--- src/rtl/snd_channel.sv ---
// snd_channel: one sound playback channel.
// Hands burst address/length to the VRAM read controller, follows burst
// progress by snooping the controller's FIFO writes, and pops one stereo
// word per sample tick to produce registered 16-bit L/R samples.
module snd_channel #(
  parameter logic [7:0]  BURST_LEN  = 8'h1F,
  parameter int unsigned SAMPLE_DIV = 2268
) (
  input  logic        ACLK,
  input  logic        ARST,
  input  logic        RST,
  input  logic        START,
  input  logic        STOP,
  input  logic [31:0] START_ADDR,
  input  logic [15:0] BURST_CNT,
  input  logic        LOOP,
  output logic [31:0] CH_ADDR,
  output logic [7:0]  CH_LEN,
  input  logic        FIFO_WR,
  input  logic [31:0] FIFO_DOUT,
  input  logic        FIFO_EMPTY,
  output logic        FIFO_RD,
  output logic [15:0] SAMPLE_L,
  output logic [15:0] SAMPLE_R,
  output logic        SAMPLE_VALID,
  output logic        BUSY,
  output logic        DONE,
  output logic        UNDERRUN
);

  localparam int unsigned      DIV_W       = (SAMPLE_DIV > 1) ? $clog2(SAMPLE_DIV) : 1;
  localparam logic [DIV_W-1:0] DIV_LAST    = DIV_W'(SAMPLE_DIV - 1);
  localparam logic [31:0]      BURST_BYTES = ({24'd0, BURST_LEN} + 32'd1) << 2;
  localparam logic [23:0]      BURST_WORDS = {16'd0, BURST_LEN} + 24'd1;

  typedef enum logic [1:0] {
    S_IDLE  = 2'd0,
    S_PLAY  = 2'd1,
    S_DRAIN = 2'd2
  } state_e;

  logic             rst;
  logic [DIV_W-1:0] div_q;
  logic             tick;
  state_e           state_q;
  logic [31:0]      base_q;
  logic [15:0]      nburst_q;
  logic             loop_q;
  logic [7:0]       beat_q;
  logic [15:0]      burst_q;
  logic [23:0]      played_q;
  logic [23:0]      clip_words;
  logic [31:0]      addr_q;
  logic [7:0]       len_q;
  logic [15:0]      sl_q;
  logic [15:0]      sr_q;
  logic             valid_q;
  logic             busy_q;
  logic             done_q;
  logic             underrun_q;
  logic             fifo_rd_d;
  logic             sample_pop;

  assign rst        = ARST | RST;
  assign tick       = (div_q == DIV_LAST);
  assign clip_words = {8'd0, nburst_q} * BURST_WORDS;

  // Free-running sample-tick divider, independent of playback state.
  always_ff @(posedge ACLK) begin
    if (rst) begin
      div_q <= '0;
    end else if (tick) begin
      div_q <= '0;
    end else begin
      div_q <= div_q + DIV_W'(1);
    end
  end

  // FIFO pop: flush everything while idle, one word per tick while playing.
  always_comb begin
    fifo_rd_d  = 1'b0;
    sample_pop = 1'b0;
    case (state_q)
      S_IDLE:         fifo_rd_d = !FIFO_EMPTY;
      S_PLAY, S_DRAIN: begin
        fifo_rd_d  = tick && !FIFO_EMPTY;
        sample_pop = tick && !FIFO_EMPTY;
      end
      default:        fifo_rd_d = 1'b0;
    endcase
  end

  // Playback FSM with burst tracking, sample consumption and registered outputs.
  always_ff @(posedge ACLK) begin
    if (rst) begin
      state_q    <= S_IDLE;
      base_q     <= 32'd0;
      nburst_q   <= 16'd0;
      loop_q     <= 1'b0;
      beat_q     <= 8'd0;
      burst_q    <= 16'd0;
      played_q   <= 24'd0;
      addr_q     <= 32'd0;
      len_q      <= 8'd0;
      sl_q       <= 16'd0;
      sr_q       <= 16'd0;
      valid_q    <= 1'b0;
      busy_q     <= 1'b0;
      done_q     <= 1'b0;
      underrun_q <= 1'b0;
    end else begin
      done_q  <= 1'b0;
      valid_q <= 1'b0;
      if (STOP) begin
        // Abort wins over everything, including a same-cycle START.
        state_q <= S_IDLE;
        busy_q  <= 1'b0;
        len_q   <= 8'd0;
        sl_q    <= 16'd0;
        sr_q    <= 16'd0;
      end else begin
        case (state_q)
          S_IDLE: begin
            sl_q  <= 16'd0;
            sr_q  <= 16'd0;
            len_q <= 8'd0;
            if (START) begin
              underrun_q <= 1'b0;
              base_q     <= START_ADDR;
              nburst_q   <= BURST_CNT;
              loop_q     <= LOOP;
              if (BURST_CNT != 16'd0) begin
                state_q  <= S_PLAY;
                busy_q   <= 1'b1;
                len_q    <= BURST_LEN;
                addr_q   <= START_ADDR;
                beat_q   <= 8'd0;
                burst_q  <= 16'd0;
                played_q <= 24'd0;
              end else begin
                done_q <= 1'b1;
              end
            end
          end
          S_PLAY, S_DRAIN: begin
            if ((state_q == S_DRAIN) && (played_q == clip_words)) begin
              // Every word of the clip has been played out.
              state_q <= S_IDLE;
              busy_q  <= 1'b0;
              done_q  <= 1'b1;
              sl_q    <= 16'd0;
              sr_q    <= 16'd0;
            end else begin
              valid_q <= tick;
              if (sample_pop) begin
                sl_q     <= FIFO_DOUT[31:16];
                sr_q     <= FIFO_DOUT[15:0];
                played_q <= played_q + 24'd1;
              end else if (tick) begin
                sl_q       <= 16'd0;
                sr_q       <= 16'd0;
                underrun_q <= 1'b1;
              end
              if ((state_q == S_PLAY) && FIFO_WR) begin
                if (beat_q == BURST_LEN) begin
                  beat_q <= 8'd0;
                  if (burst_q == (nburst_q - 16'd1)) begin
                    if (loop_q) begin
                      // Restart the clip; played count restarts with it.
                      addr_q   <= base_q;
                      burst_q  <= 16'd0;
                      played_q <= 24'd0;
                    end else begin
                      addr_q  <= addr_q + BURST_BYTES;
                      burst_q <= burst_q + 16'd1;
                      state_q <= S_DRAIN;
                      len_q   <= 8'd0;
                    end
                  end else begin
                    addr_q  <= addr_q + BURST_BYTES;
                    burst_q <= burst_q + 16'd1;
                  end
                end else begin
                  beat_q <= beat_q + 8'd1;
                end
              end
            end
          end
          default: begin
            state_q <= S_IDLE;
            busy_q  <= 1'b0;
            len_q   <= 8'd0;
          end
        endcase
      end
    end
  end

  assign CH_ADDR      = addr_q;
  assign CH_LEN       = len_q;
  assign FIFO_RD      = fifo_rd_d;
  assign SAMPLE_L     = sl_q;
  assign SAMPLE_R     = sr_q;
  assign SAMPLE_VALID = valid_q;
  assign BUSY         = busy_q;
  assign DONE         = done_q;
  assign UNDERRUN     = underrun_q;

endmodule
--- config.mk ---
export PLATFORM = ihp-sg13g2
export DESIGN_NAME = snd_channel
export DESIGN_NICKNAME = d
export VERILOG_FILES = /design/src/rtl/snd_channel.sv
export SDC_FILE = /design/constraint.sdc
export NUM_CORES = 1
export LEC_CHECK = 0
export ABC_AREA = 1
export ABC_CLOCK_PERIOD_IN_PS = 5600
export BUFFER_PORTS_ARGS = -buffer_cell sg13g2_buf_2
export CORE_UTILIZATION = 60
export DETAILED_ROUTE_END_ITERATION = 8
export MAX_ROUTING_LAYER = Metal4
export PLACE_DENSITY_LB_ADDON = 0.08
export SYNTH_ARGS = -nofsm -noshare
export SYNTH_HDL_FRONTEND = slang
export SYNTH_SLANG_ARGS = --single-unit
--- constraint.sdc ---
create_clock -name ACLK -period 5.6 [get_ports ACLK]
set_input_delay 0.28 -clock ACLK [delete_from_list [all_inputs] [get_ports ACLK]]
set_output_delay 0.28 -clock ACLK [all_outputs]
set_load 0.05 [all_outputs]
--- ihp-sg13g2_excerpts/config.mk ---
# Some lines of ihp-sg13g2/config.mk
# A value set with ?= is a default, which the design's own settings replace.
export DONT_USE_CELLS += \
sg13g2_lgcp_1 \
sg13g2_sighold \
sg13g2_slgcp_1 \
sg13g2_dfrbp_2
export MIN_ROUTING_LAYER    ?= Metal2
export MAX_ROUTING_LAYER    ?= Metal5
--- ihp-sg13g2_excerpts/tech.lef ---
# Some lines of ihp-sg13g2/lef/sg13g2_tech.lef
LAYER Metal2
  TYPE ROUTING ;
  DIRECTION VERTICAL ;
  PITCH 0.48 ;
  WIDTH 0.20 ;
END Metal2
LAYER Metal3
  TYPE ROUTING ;
  DIRECTION HORIZONTAL ;
  PITCH 0.42 ;
  WIDTH 0.20 ;
END Metal3
LAYER Metal4
  TYPE ROUTING ;
  DIRECTION VERTICAL ;
  PITCH 0.48 ;
  WIDTH 0.20 ;
END Metal4
LAYER Metal5
  TYPE ROUTING ;
  DIRECTION HORIZONTAL ;
  PITCH 0.42 ;
  WIDTH 0.20 ;
END Metal5
# Some lines of ihp-sg13g2/lef/sg13g2_stdcell.lef
SITE CoreSite
  CLASS CORE ;
  SIZE 0.48 BY 3.78 ;
END CoreSite
--- ihp-sg13g2_excerpts/setRC.tcl ---
# Some lines of ihp-sg13g2/setRC.tcl
# Resistance in kohm and capacitance in pF, per um of wire. Final timing uses extracted values instead.
set_layer_rc -layer Metal2 -resistance 2.53519E-03 -capacitance 1.69121E-04
set_layer_rc -layer Metal3 -resistance 1.54329E-03 -capacitance 1.82832E-04
set_layer_rc -layer Metal4 -resistance 6.31424E-04 -capacitance 1.66454E-04
set_layer_rc -layer Metal5 -resistance 6.84051E-04 -capacitance 8.57431E-05
set_wire_rc -signal -resistance 2.07259E-03 -capacitance 1.73072E-04
set_wire_rc -clock -resistance 2.48603E-03 -capacitance 1.44812E-04
--- ihp-sg13g2_excerpts/cells.lib ---
/* Excerpt of the cell library that the flow read, with its values unchanged. Cells: for some kinds
   of gate, the type with the most instances after synthesis. It also covers part of the worst setup
   path after synthesis. Some of that path's arcs have their delay table, in full. Everything else
   is left out. */
/* ihp-sg13g2/lib/sg13g2_stdcell_typ_1p20V_25C.lib */
library (sg13g2_stdcell_typ_1p20V_25C) {
  delay_model : table_lookup;
  capacitive_load_unit (1,pf);
  leakage_power_unit : "1pW";
  time_unit : "1ns";
  voltage_unit : "1V";
  nom_temperature : 25;
  nom_voltage : 1.2;
  operating_conditions (sg13g2_stdcell_typ_1p20V_25C) {
    process : 1;
    temperature : 25;
    voltage : 1.2;
  }
  lu_table_template (TIMING_DELAY_7x7ds1) {
    variable_1 : input_net_transition;
    variable_2 : total_output_net_capacitance;
  }
  cell (sg13g2_a21oi_1) {
    area : 9.072;
    cell_leakage_power : 114.477;
    pin (Y) {
      direction : "output";
      function : "!((A1*A2)+B1)";
      timing () {
        related_pin : "A1";
        timing_sense : negative_unate;
        timing_type : combinational;
        cell_fall (TIMING_DELAY_7x7ds1) {
          index_1 ("0.0186, 0.0966, 0.174, 0.3294, 0.6408, 1.263, 2.5074");
          index_2 ("0.001, 0.0234, 0.039, 0.0648, 0.108, 0.18, 0.3");
          values ( \
            "0.0394872, 0.134277, 0.198303, 0.303911, 0.480465, 0.77393, 1.26324", \
            "0.0686326, 0.176287, 0.240891, 0.346468, 0.522885, 0.816986, 1.30587", \
            "0.0868663, 0.213236, 0.281434, 0.38842, 0.564757, 0.85844, 1.34795", \
            "0.112125, 0.271752, 0.351187, 0.467424, 0.647851, 0.941855, 1.43065", \
            "0.147382, 0.359059, 0.459309, 0.598676, 0.801644, 1.10879, 1.59943", \
            "0.194549, 0.483526, 0.615471, 0.796653, 1.04631, 1.40214, 1.92879", \
            "0.256659, 0.649864, 0.832757, 1.07519, 1.40579, 1.85542, 2.48437" \
          );
        }
      }
    }
    pin (A1) {
      direction : "input";
      capacitance : 0.00301392;
    }
    pin (A2) {
      direction : "input";
      capacitance : 0.00304949;
    }
    pin (B1) {
      direction : "input";
      capacitance : 0.00287829;
    }
  }
  cell (sg13g2_dfrbpq_1) {
    area : 48.9888;
    cell_leakage_power : 510.516;
    pin (Q) {
      direction : "output";
      function : "IQ";
    }
    pin (CLK) {
      direction : "input";
      capacitance : 0.00276968;
    }
    pin (D) {
      direction : "input";
      capacitance : 0.00141962;
    }
    pin (RESET_B) {
      direction : "input";
      capacitance : 0.00508666;
    }
    ff (IQ,IQN) {
      clear : "RESET_B'";
      clocked_on : "CLK";
      next_state : "D";
    }
  }
  cell (sg13g2_inv_1) {
    area : 5.4432;
    cell_leakage_power : 63.0032;
    pin (Y) {
      direction : "output";
      function : "!(A)";
    }
    pin (A) {
      direction : "input";
      capacitance : 0.00286745;
    }
  }
  cell (sg13g2_nand3_1) {
    area : 9.072;
    pin (Y) {
      direction : "output";
      function : "!(A*B*C)";
      timing () {
        related_pin : "A";
        timing_sense : negative_unate;
        timing_type : combinational;
        cell_fall (TIMING_DELAY_7x7ds1) {
          index_1 ("0.0186, 0.0966, 0.174, 0.3294, 0.6408, 1.263, 2.5074");
          index_2 ("0.001, 0.0234, 0.039, 0.0648, 0.108, 0.18, 0.3");
          values ( \
            "0.0439296, 0.180243, 0.273306, 0.426913, 0.684112, 1.11264, 1.82685", \
            "0.0694206, 0.217081, 0.310674, 0.464647, 0.722055, 1.15111, 1.86538", \
            "0.0856332, 0.252329, 0.347774, 0.502035, 0.759518, 1.18809, 1.90242", \
            "0.108146, 0.311207, 0.416124, 0.575859, 0.834069, 1.2623, 1.97746", \
            "0.140848, 0.401689, 0.527262, 0.708536, 0.98259, 1.41476, 2.12781", \
            "0.187646, 0.531913, 0.692326, 0.915855, 1.23504, 1.70455, 2.43509", \
            "0.254861, 0.712685, 0.926169, 1.21319, 1.61689, 2.17871, 2.99382" \
          );
        }
      }
    }
    pin (A) {
      direction : "input";
      capacitance : 0.00287977;
    }
    pin (B) {
      direction : "input";
      capacitance : 0.00300949;
    }
    pin (C) {
      direction : "input";
      capacitance : 0.00297917;
    }
  }
  cell (sg13g2_nor2_1) {
    area : 7.2576;
    cell_leakage_power : 82.9235;
    pin (Y) {
      direction : "output";
      function : "!(A+B)";
      timing () {
        related_pin : "B";
        timing_sense : negative_unate;
        timing_type : combinational;
        cell_rise (TIMING_DELAY_7x7ds1) {
          index_1 ("0.0186, 0.0966, 0.174, 0.3294, 0.6408, 1.263, 2.5074");
          index_2 ("0.001, 0.0234, 0.039, 0.0648, 0.108, 0.18, 0.3");
          values ( \
            "0.0354437, 0.167884, 0.257977, 0.406183, 0.654438, 1.06774, 1.75696", \
            "0.0583183, 0.203188, 0.293381, 0.442158, 0.690831, 1.10461, 1.79402", \
            "0.0706742, 0.236449, 0.327929, 0.476635, 0.725244, 1.14, 1.82824", \
            "0.0875366, 0.294866, 0.395804, 0.54924, 0.798443, 1.21217, 1.90141", \
            "0.110238, 0.382659, 0.507416, 0.682432, 0.944948, 1.36212, 2.05097", \
            "0.139966, 0.503209, 0.664244, 0.885028, 1.19355, 1.64636, 2.34522", \
            "0.178398, 0.659607, 0.878351, 1.16965, 1.5666, 2.11326, 2.89652" \
          );
        }
      }
    }
    pin (A) {
      direction : "input";
      capacitance : 0.00304068;
    }
    pin (B) {
      direction : "input";
      capacitance : 0.00291906;
    }
  }
  cell (sg13g2_o21ai_1) {
    area : 9.072;
    cell_leakage_power : 126.64;
    pin (Y) {
      direction : "output";
      function : "!((A1+A2)*B1)";
    }
    pin (A1) {
      direction : "input";
      capacitance : 0.00337155;
    }
    pin (A2) {
      direction : "input";
      capacitance : 0.0033406;
    }
    pin (B1) {
      direction : "input";
      capacitance : 0.00320963;
    }
  }
}
== After elaboration in Yosys (flattened, before gate mapping) ==
Index checks and enable logic that the tools add are counted.
Word-level totals
  register bits: 187
  input bits: 88
  output and inout bits: 77
  logic and storage cells: 135
Operators by class
  add/sub/neg operators: 6
  equality and inequality tests: 21
  mux-type cells: 69
  bitwise logic cells: 3
  reduce and logical (&&, ||, !) cells: 20
Operator list (count)
  32-bit two-way mux: 7
  16-bit two-way mux: 12
  24-bit two-way mux: 8
  16-bit case mux with 2 select lines: 3
  8-bit two-way mux: 10
  32-bit case mux with 2 select lines: 1
  24-bit case mux with 2 select lines: 1
  32-bit by 8-bit adder with 32-bit output (second input constant): 1
  8-bit case mux with 2 select lines: 2
  24-bit by 1-bit adder with 24-bit output (second input constant): 1
  24-bit by 21-bit == test with 1-bit output: 1
  2-bit != test (second input constant): 10
  6-bit AND reduction: 3
  16-bit by 1-bit adder with 16-bit output (second input constant): 1
  16-bit == test: 1
  16-bit nonzero test: 1
  16-bit by 1-bit subtractor with 16-bit output (second input constant): 1
  2-bit two-way mux: 7
  12-bit by 1-bit adder with 12-bit output (second input constant): 1
  12-bit == test (second input constant): 1
  3-bit != test (second input constant): 4
  1-bit two-way mux: 11
  5-bit two-way mux: 2
  5-bit AND reduction: 2
  18 further kinds: 27

== Longest topological paths before layout ==
  depth after elaboration: 10
  depth in mapped cells: 21
  gate-level depth less buffers: 20

== Worst setup path before layout ==
OpenSTA, ideal clock, no wires.
  path type: reg2reg
  from: register addr_q[7], in the netlist CH_ADDR[7]
  to: register addr_q[31], in the netlist CH_ADDR[31]
  library setup time: 0.126 ns
  arrival time: 2.016 ns
  data required time: 5.474 ns
  slack: 3.458 ns
  stages on the path, launching flop included: 16
  path buffers: 0
  clock period less this slack: 2.142 ns
  cell sequence: dfrbpq_1 > nand2_1 > nor3_2 > nand4_1 > nor3_2 > nand4_1 > nor3_2 > nand4_1 > nor3_2 > nand3_1 > nor2_1 > nand3_1 > nand2_1 > nand2_1 > nand2_1 > a21oi_1
On the way
  word-level cells in the longest chain between the ends: 7
Ends and longest elaborated chain
  start: declaration: line 53  | logic [31:0] addr_q;
  start signal: assignment: line 170  | addr_q <= base_q;
  start signal: assignment: line 174  | addr_q <= addr_q + BURST_BYTES;
  start signal: assignment: line 180  | addr_q <= addr_q + BURST_BYTES;
  32-bit by 8-bit adder with 32-bit output *: line 174, 180
  32-bit two-way mux: line 168  | if (loop_q) begin
  32-bit two-way mux *: line 167  | if (burst_q == (nburst_q - 16'd1)) begin
  32-bit two-way mux *: line 165  | if (beat_q == BURST_LEN) begin
  32-bit two-way mux *: line 164  | if ((state_q == S_PLAY) && FIFO_WR) begin
  32-bit two-way mux *: line 146  | if ((state_q == S_DRAIN) && (played_q == clip_words)) begin
  32-bit case mux with 2 select lines *: line 122  | case (state_q)
Mark *: on every way between the ends. The rest lies on a longest branch, timed or not. The select of a mux whose other input is x is not followed.
A chain may end at the register's enable or synchronous reset.

== Worst setup path in the final report ==
  from: register nburst_q[1]
  to: register addr_q[14], in the netlist CH_ADDR[14]
On the way
  word-level cells in the longest chain between the ends: 7
  elaborated cells on any way between the ends: 11
  those cells by class: add/sub: 1; eq/ne: 3; mux: 5; reduce/logical: 2
Ends and longest elaborated chain
  start: declaration: line 47  | logic [15:0] nburst_q;
  start signal: assignment: line 98  | nburst_q <= 16'd0;
  start signal: assignment: line 130  | nburst_q <= BURST_CNT;
  16-bit by 1-bit subtractor with 16-bit output: line 167
  16-bit == test: line 167
  32-bit two-way mux: line 167
  32-bit two-way mux: line 165
  32-bit two-way mux: line 164
  32-bit two-way mux: line 146
  32-bit case mux with 2 select lines: line 122
Several ways; a longest one is shown, not always the timed one. The select of a mux whose other input is x is not followed.

== Use of the excerpt's cells after synthesis ==
Cells by type
  dfrbpq_1: count 180, total area 8818.0 um2
  inv_1: count 136, total area 740.3 um2
  a21oi_1: count 134, total area 1215.6 um2
  o21ai_1: count 132, total area 1197.5 um2
  nor2_1: count 112, total area 812.9 um2
  nand3_1: count 74, total area 671.3 um2
  types not in the excerpt (26): count 454, total area 4418.0 um2
  all cells: count 1222, total area 17873.5 um2

== Worst setup path after synthesis, arc by arc ==
OpenSTA, ideal clock, no wires.
Start of the path
  path type: reg2reg
  clock arrival at the launching flip-flop: 0.0000 ns
Arc by arc
  dfrbpq_1: timing arc CLK to Q, edges rise to rise, slew at the input 0.0000 ns, load capacitance 0.0682 pF, arc delay 0.3370 ns, output arrival 0.3370 ns
  nand2_1: timing arc A to Y, edges rise to fall, slew at the input 0.2825 ns, load capacitance 0.0087 pF, arc delay 0.1337 ns, output arrival 0.4707 ns
  nor3_2: timing arc C to Y, edges fall to rise, slew at the input 0.1042 ns, load capacitance 0.0089 pF, arc delay 0.1081 ns, output arrival 0.5788 ns
  nand4_1: timing arc A to Y, edges rise to fall, slew at the input 0.1036 ns, load capacitance 0.0115 pF, arc delay 0.1729 ns, output arrival 0.7516 ns
  nor3_2: timing arc C to Y, edges fall to rise, slew at the input 0.1842 ns, load capacitance 0.0089 pF, arc delay 0.1253 ns, output arrival 0.8769 ns
  nand4_1: timing arc A to Y, edges rise to fall, slew at the input 0.1149 ns, load capacitance 0.0115 pF, arc delay 0.1766 ns, output arrival 1.0535 ns
  nor3_2: timing arc C to Y, edges fall to rise, slew at the input 0.1847 ns, load capacitance 0.0117 pF, arc delay 0.1392 ns, output arrival 1.1927 ns
  nand4_1: timing arc A to Y, edges rise to fall, slew at the input 0.1305 ns, load capacitance 0.0114 pF, arc delay 0.1808 ns, output arrival 1.3735 ns
  nor3_2: timing arc C to Y, edges fall to rise, slew at the input 0.1854 ns, load capacitance 0.0118 pF, arc delay 0.1399 ns, output arrival 1.5134 ns
  nand3_1: timing arc A to Y, edges rise to fall, slew at the input 0.1312 ns, load capacitance 0.0057 pF, arc delay 0.1092 ns, output arrival 1.6226 ns
  nor2_1: timing arc B to Y, edges fall to rise, slew at the input 0.1005 ns, load capacitance 0.0089 pF, arc delay 0.1103 ns, output arrival 1.7329 ns
  nand3_1: timing arc A to Y, edges rise to fall, slew at the input 0.1029 ns, load capacitance 0.0057 pF, arc delay 0.1020 ns, output arrival 1.8350 ns
  nand2_1: timing arc A to Y, edges fall to rise, slew at the input 0.0991 ns, load capacitance 0.0029 pF, arc delay 0.0515 ns, output arrival 1.8865 ns
  nand2_1: timing arc A to Y, edges rise to fall, slew at the input 0.0547 ns, load capacitance 0.0028 pF, arc delay 0.0491 ns, output arrival 1.9356 ns
  nand2_1: timing arc A to Y, edges fall to rise, slew at the input 0.0357 ns, load capacitance 0.0030 pF, arc delay 0.0334 ns, output arrival 1.9690 ns
  a21oi_1: timing arc A1 to Y, edges rise to fall, slew at the input 0.0346 ns, load capacitance 0.0014 pF, arc delay 0.0473 ns, output arrival 2.0163 ns
End of the path
  arrival time: 2.0163 ns
  data required time: 5.4740 ns
  slack: 3.4576 ns

==> out/results.tsv <==
stage	metric	value	unit
placement	placed_cells	1574	
critical_path	endpoint_kind	flop	
synth	syn_avg_cell_area	14.6	um2
route	maxUsedRoutingLayer	Metal4	
critical_path	worstSetupPathType	flop to flop	
synth	yosys.area.top_type_share	49.3	%
clocking	ctsHoldBuffers	0	
floorplan	die_h	208	um
clocking	cts_sinks	180	
job	drv_cap	0	
critical_path	reg2reg_depth	20	
critical_path	timing.critical_path.fanout_max	8	
synth	mappedNetlistArea	17900	um2
synth	synthTopCellsByArea	dfrbpq_1 (49%), a21oi_1 (6.8%), o21ai_1 (6.7%)	
status	outcome	complete, but fails checks	
finish	area_growth_syn_to_layout	24.1	%
critical_path	path_common_cell	nand2_2	
route	viasPerCell	5.64	
clocking	post_cts_resized	0	
route	firstDrtPassIters	5	
finish	layout_common_cells	dfrbpq_1 (180), tiehi (180), buf_2 (161)	
global_route	grt_pass1_vias	9425	
critical_path	r2r-start	nburst_q[1]$_SDFFE_PP0P_	
floorplan	io_pins	165	
timing	hold_viol	0	
synth	yosys_warnings	1	
finish	drive_gt1_share	13.8	%
clocking	h-tree-depth	5	
route	metal4WireLength	1220	um
route	wl_per_cell	23.1	um
critical_path	path_delay_family	simple AND/OR/NAND/NOR gates	
critical_path	worstPathRequired	5.84	ns
synth	yosysSeqAreaShare	49.3	%
critical_path	rr_endpoint	CH_ADDR[14]$_SDFFE_PP0P_	
placement	gp_congestion	0.659	
critical_path	slowest_stage	dfrbpq_1	
global_route	grt_first_pass_wirelength	59800	um
finish	diodes	0	
placement	dp_worst_setup_slack	2.79	ns
timing	setup_viol	0	
hold_path	hp-class	input port to flop	
global_route	gr-total-overflow	0	
floorplan	initial_core_util	61.0	%
synth	ys_ff_latch	180	
status	violations	max-fanout violations	
clocking	cts_made_buffers	49	
timing	slew_viol_final	0	
timing	skew	0.00990	ns
timing	min_period_over_period	51.1	%
hold_path	min_path_cells	3	
hold_path	min_to	SAMPLE_R[4]$_SDFFE_PP0P_	
finish	n_fill_cell	1340	
clocking	cts_buffer_depth	3	
synth	synth_top_cell_by_area	dfrbpq_1	
route	ant_nets	0	
clocking	cts_setup_buffers	0	
critical_path	startpoint_type	flop	
route	wl_metal2	20000	um
finish	instances_no_fill	1635	
timing	max_freq	350	MHz
clocking	cts_tree	done	
floorplan	fp.coreArea	29300	um2
global_route	globalRouteTotalUtil	16.1	%
floorplan	die_area	43100	um2
synth	synthCells	1222	
placement	dp_hpwl	30000	um
route	finalWirelength	37800	um
critical_path	rrSetupSlack	2.74	ns
floorplan	row_count	45	
clocking	clk_pin_slew	0.03	ns
global_route	grt_antenna_before_repair	0	
critical_path	crit_arrival	3.10	ns
timing	worst_pin_slew	0.505	ns
route	wl_metal3	16600	um
critical_path	crit_chain	nor2_2, nand3_1, nor2_2, nand2_2, nor2_2, nand4_1, nor2_2, nand3_1, nand2_1, nor2_1, nor2_1, nand3_1, nor3_2, nand2_2, nand2_2, nand2_2, nand2_2, buf_1, buf_1, o21ai_1	
timing	rsz0062_at_grt	false	
route	vias	9221	
finish	nets	1713	
placement	numPortBuffers	161	
global_route	grt_max_degree	17	
critical_path	cp_slowest_stage_delay	0.21	ns
timing	fin_ws	2.74	ns
synth	synth_cell_type_count	32	
clocking	ctsRootBufferMaster	buf_8	
route	drc	0	
power_and_ir_drop	ir_drop	0.00252	V
route	detailedRoute.firstIterationViolations	485	
timing	fin_crit	2.86	ns
floorplan	n_tap_cell	0	
critical_path	cp_num_buf_inv	2	
timing	max_slew_margin	79.9	%
power_and_ir_drop	p_leak	564	nW
hold_path	min_from	FIFO_DOUT[4]	
floorplan	die_w	208	um
power_and_ir_drop	p_per_area	148	nW/um2
clocking	clock_latency	0.38	ns
synth	synth-main-ff-cell	dfrbpq_1	
timing	tns	0	ns
timing	drv_fanout	1	
## sequential cells by signal (all words and copies together) (netlist names)
name,flops
CH_ADDR,32
base_q,32
played_q,24
SAMPLE_L,16
SAMPLE_R,16
burst_q,16
nburst_q,16
div_q,12
beat_q,8
state_q,2
BUSY,1
CH_LEN,1
DONE,1
SAMPLE_VALID,1
UNDERRUN,1
loop_q,1
## per-stage QoR
stage	util (%)	total power [mW]	hold slack, ns	cell area (um2)
2_1_floorplan	-	1.95	0.246	19200
5_1_grt	75.6	3.37	0.0620	22200
3_3_place_gp	70.3	2.01	0.261	20600
4_1_cts	75.6	3.28	0.0629	22200
3_5_place_dp	70.3	2.02	0.264	20600
6_report	75.6	3.28	0.0926	22200
## cell usage after synthesis (all sizes together) (4+ instances only)
cell    count
dfrbpq    180
inv       136
a21oi     134
o21ai     132
nor2      117
nand2     102
nor3       96
buf        75
nand3      74
nor2b      41
xnor2      41
nor4       20
nand4      18
nand2b     17
xor2       15
nand3b      5
and2        4
## worst register-to-register path, stage delays in order, from the launching register on
cell and delay [ns]:
dfrbpq_1 0.21, nor2_2 0.09, nand3_1 0.16, nor2_2 0.11, nand2_2 0.08, nor2_2 0.11
nand4_1 0.21, nor2_2 0.15, nand3_1 0.17, nand2_1 0.08, nor2_1 0.04, nor2_1 0.06
nand3_1 0.11, nor3_2 0.16, nand2_2 0.15, nand2_2 0.14, nand2_2 0.11, nand2_2 0.10
buf_1 0.17, buf_1 0.21, o21ai_1 0.11
## cell type report
type                            count  area [um2]  share of cell area [%]
Clock inverter                     12        65.3                   0.295
Tie cell                          183        1330                    5.99
Sequential cell                   180        8820                    39.8
Inverter                          136         740                    3.34
Multi-Input combinational cell    829        7640                    34.5
Clock buffer                       49        1500                    6.78
Timing Repair Buffer              246        2080                    9.37
## routing by layer
metal / vias to the layer above / track usage, %
Metal5: - / -
Metal4: 0 / 0.0617
Metal3: 244 / 18.4
Metal2: 4143 / 29.4
Metal1: 4834 / -
## worst max path at each step
| stage | from | end | cells after the start |
|---|---|---|---|
| detailed placement | nburst_q[1]$_SDFFE_PP0P_ | played_q[10]$_SDFFE_PP0P_ | 20 |
| floorplan | CH_ADDR[7]$_SDFFE_PP0P_ | CH_ADDR[31]$_SDFFE_PP0P_ | 15 |
| CTS | nburst_q[1]$_SDFFE_PP0P_ | CH_ADDR[14]$_SDFFE_PP0P_ | 20 |
| finish | nburst_q[1]$_SDFFE_PP0P_ | CH_ADDR[14]$_SDFFE_PP0P_ | 20 |
| global route | nburst_q[1]$_SDFFE_PP0P_ | CH_ADDR[14]$_SDFFE_PP0P_ | 20 |
| global placement | nburst_q[1]$_SDFFE_PP0P_ | played_q[10]$_SDFFE_PP0P_ | 20 |
## power by group
part	total, mW	switching (mW)	internal (mW)
clock network	1.27	0.414	0.854
registers	1.79	0.0127	1.78
logic	0.220	0.149	0.0709
## kinds of logic (layout without fill, tap and decap cells)
logic type	Yosys count	count (layout)	share of synthesized area, %
other cells	2	183	0.0812
simple gates	499	499	24.1
xor+xnor	56	56	4.55
compound gates	274	274	14.1
buf+inv	211	443	7.84
flops	180	180	49.3
Power figures use the tool's default switching activity.
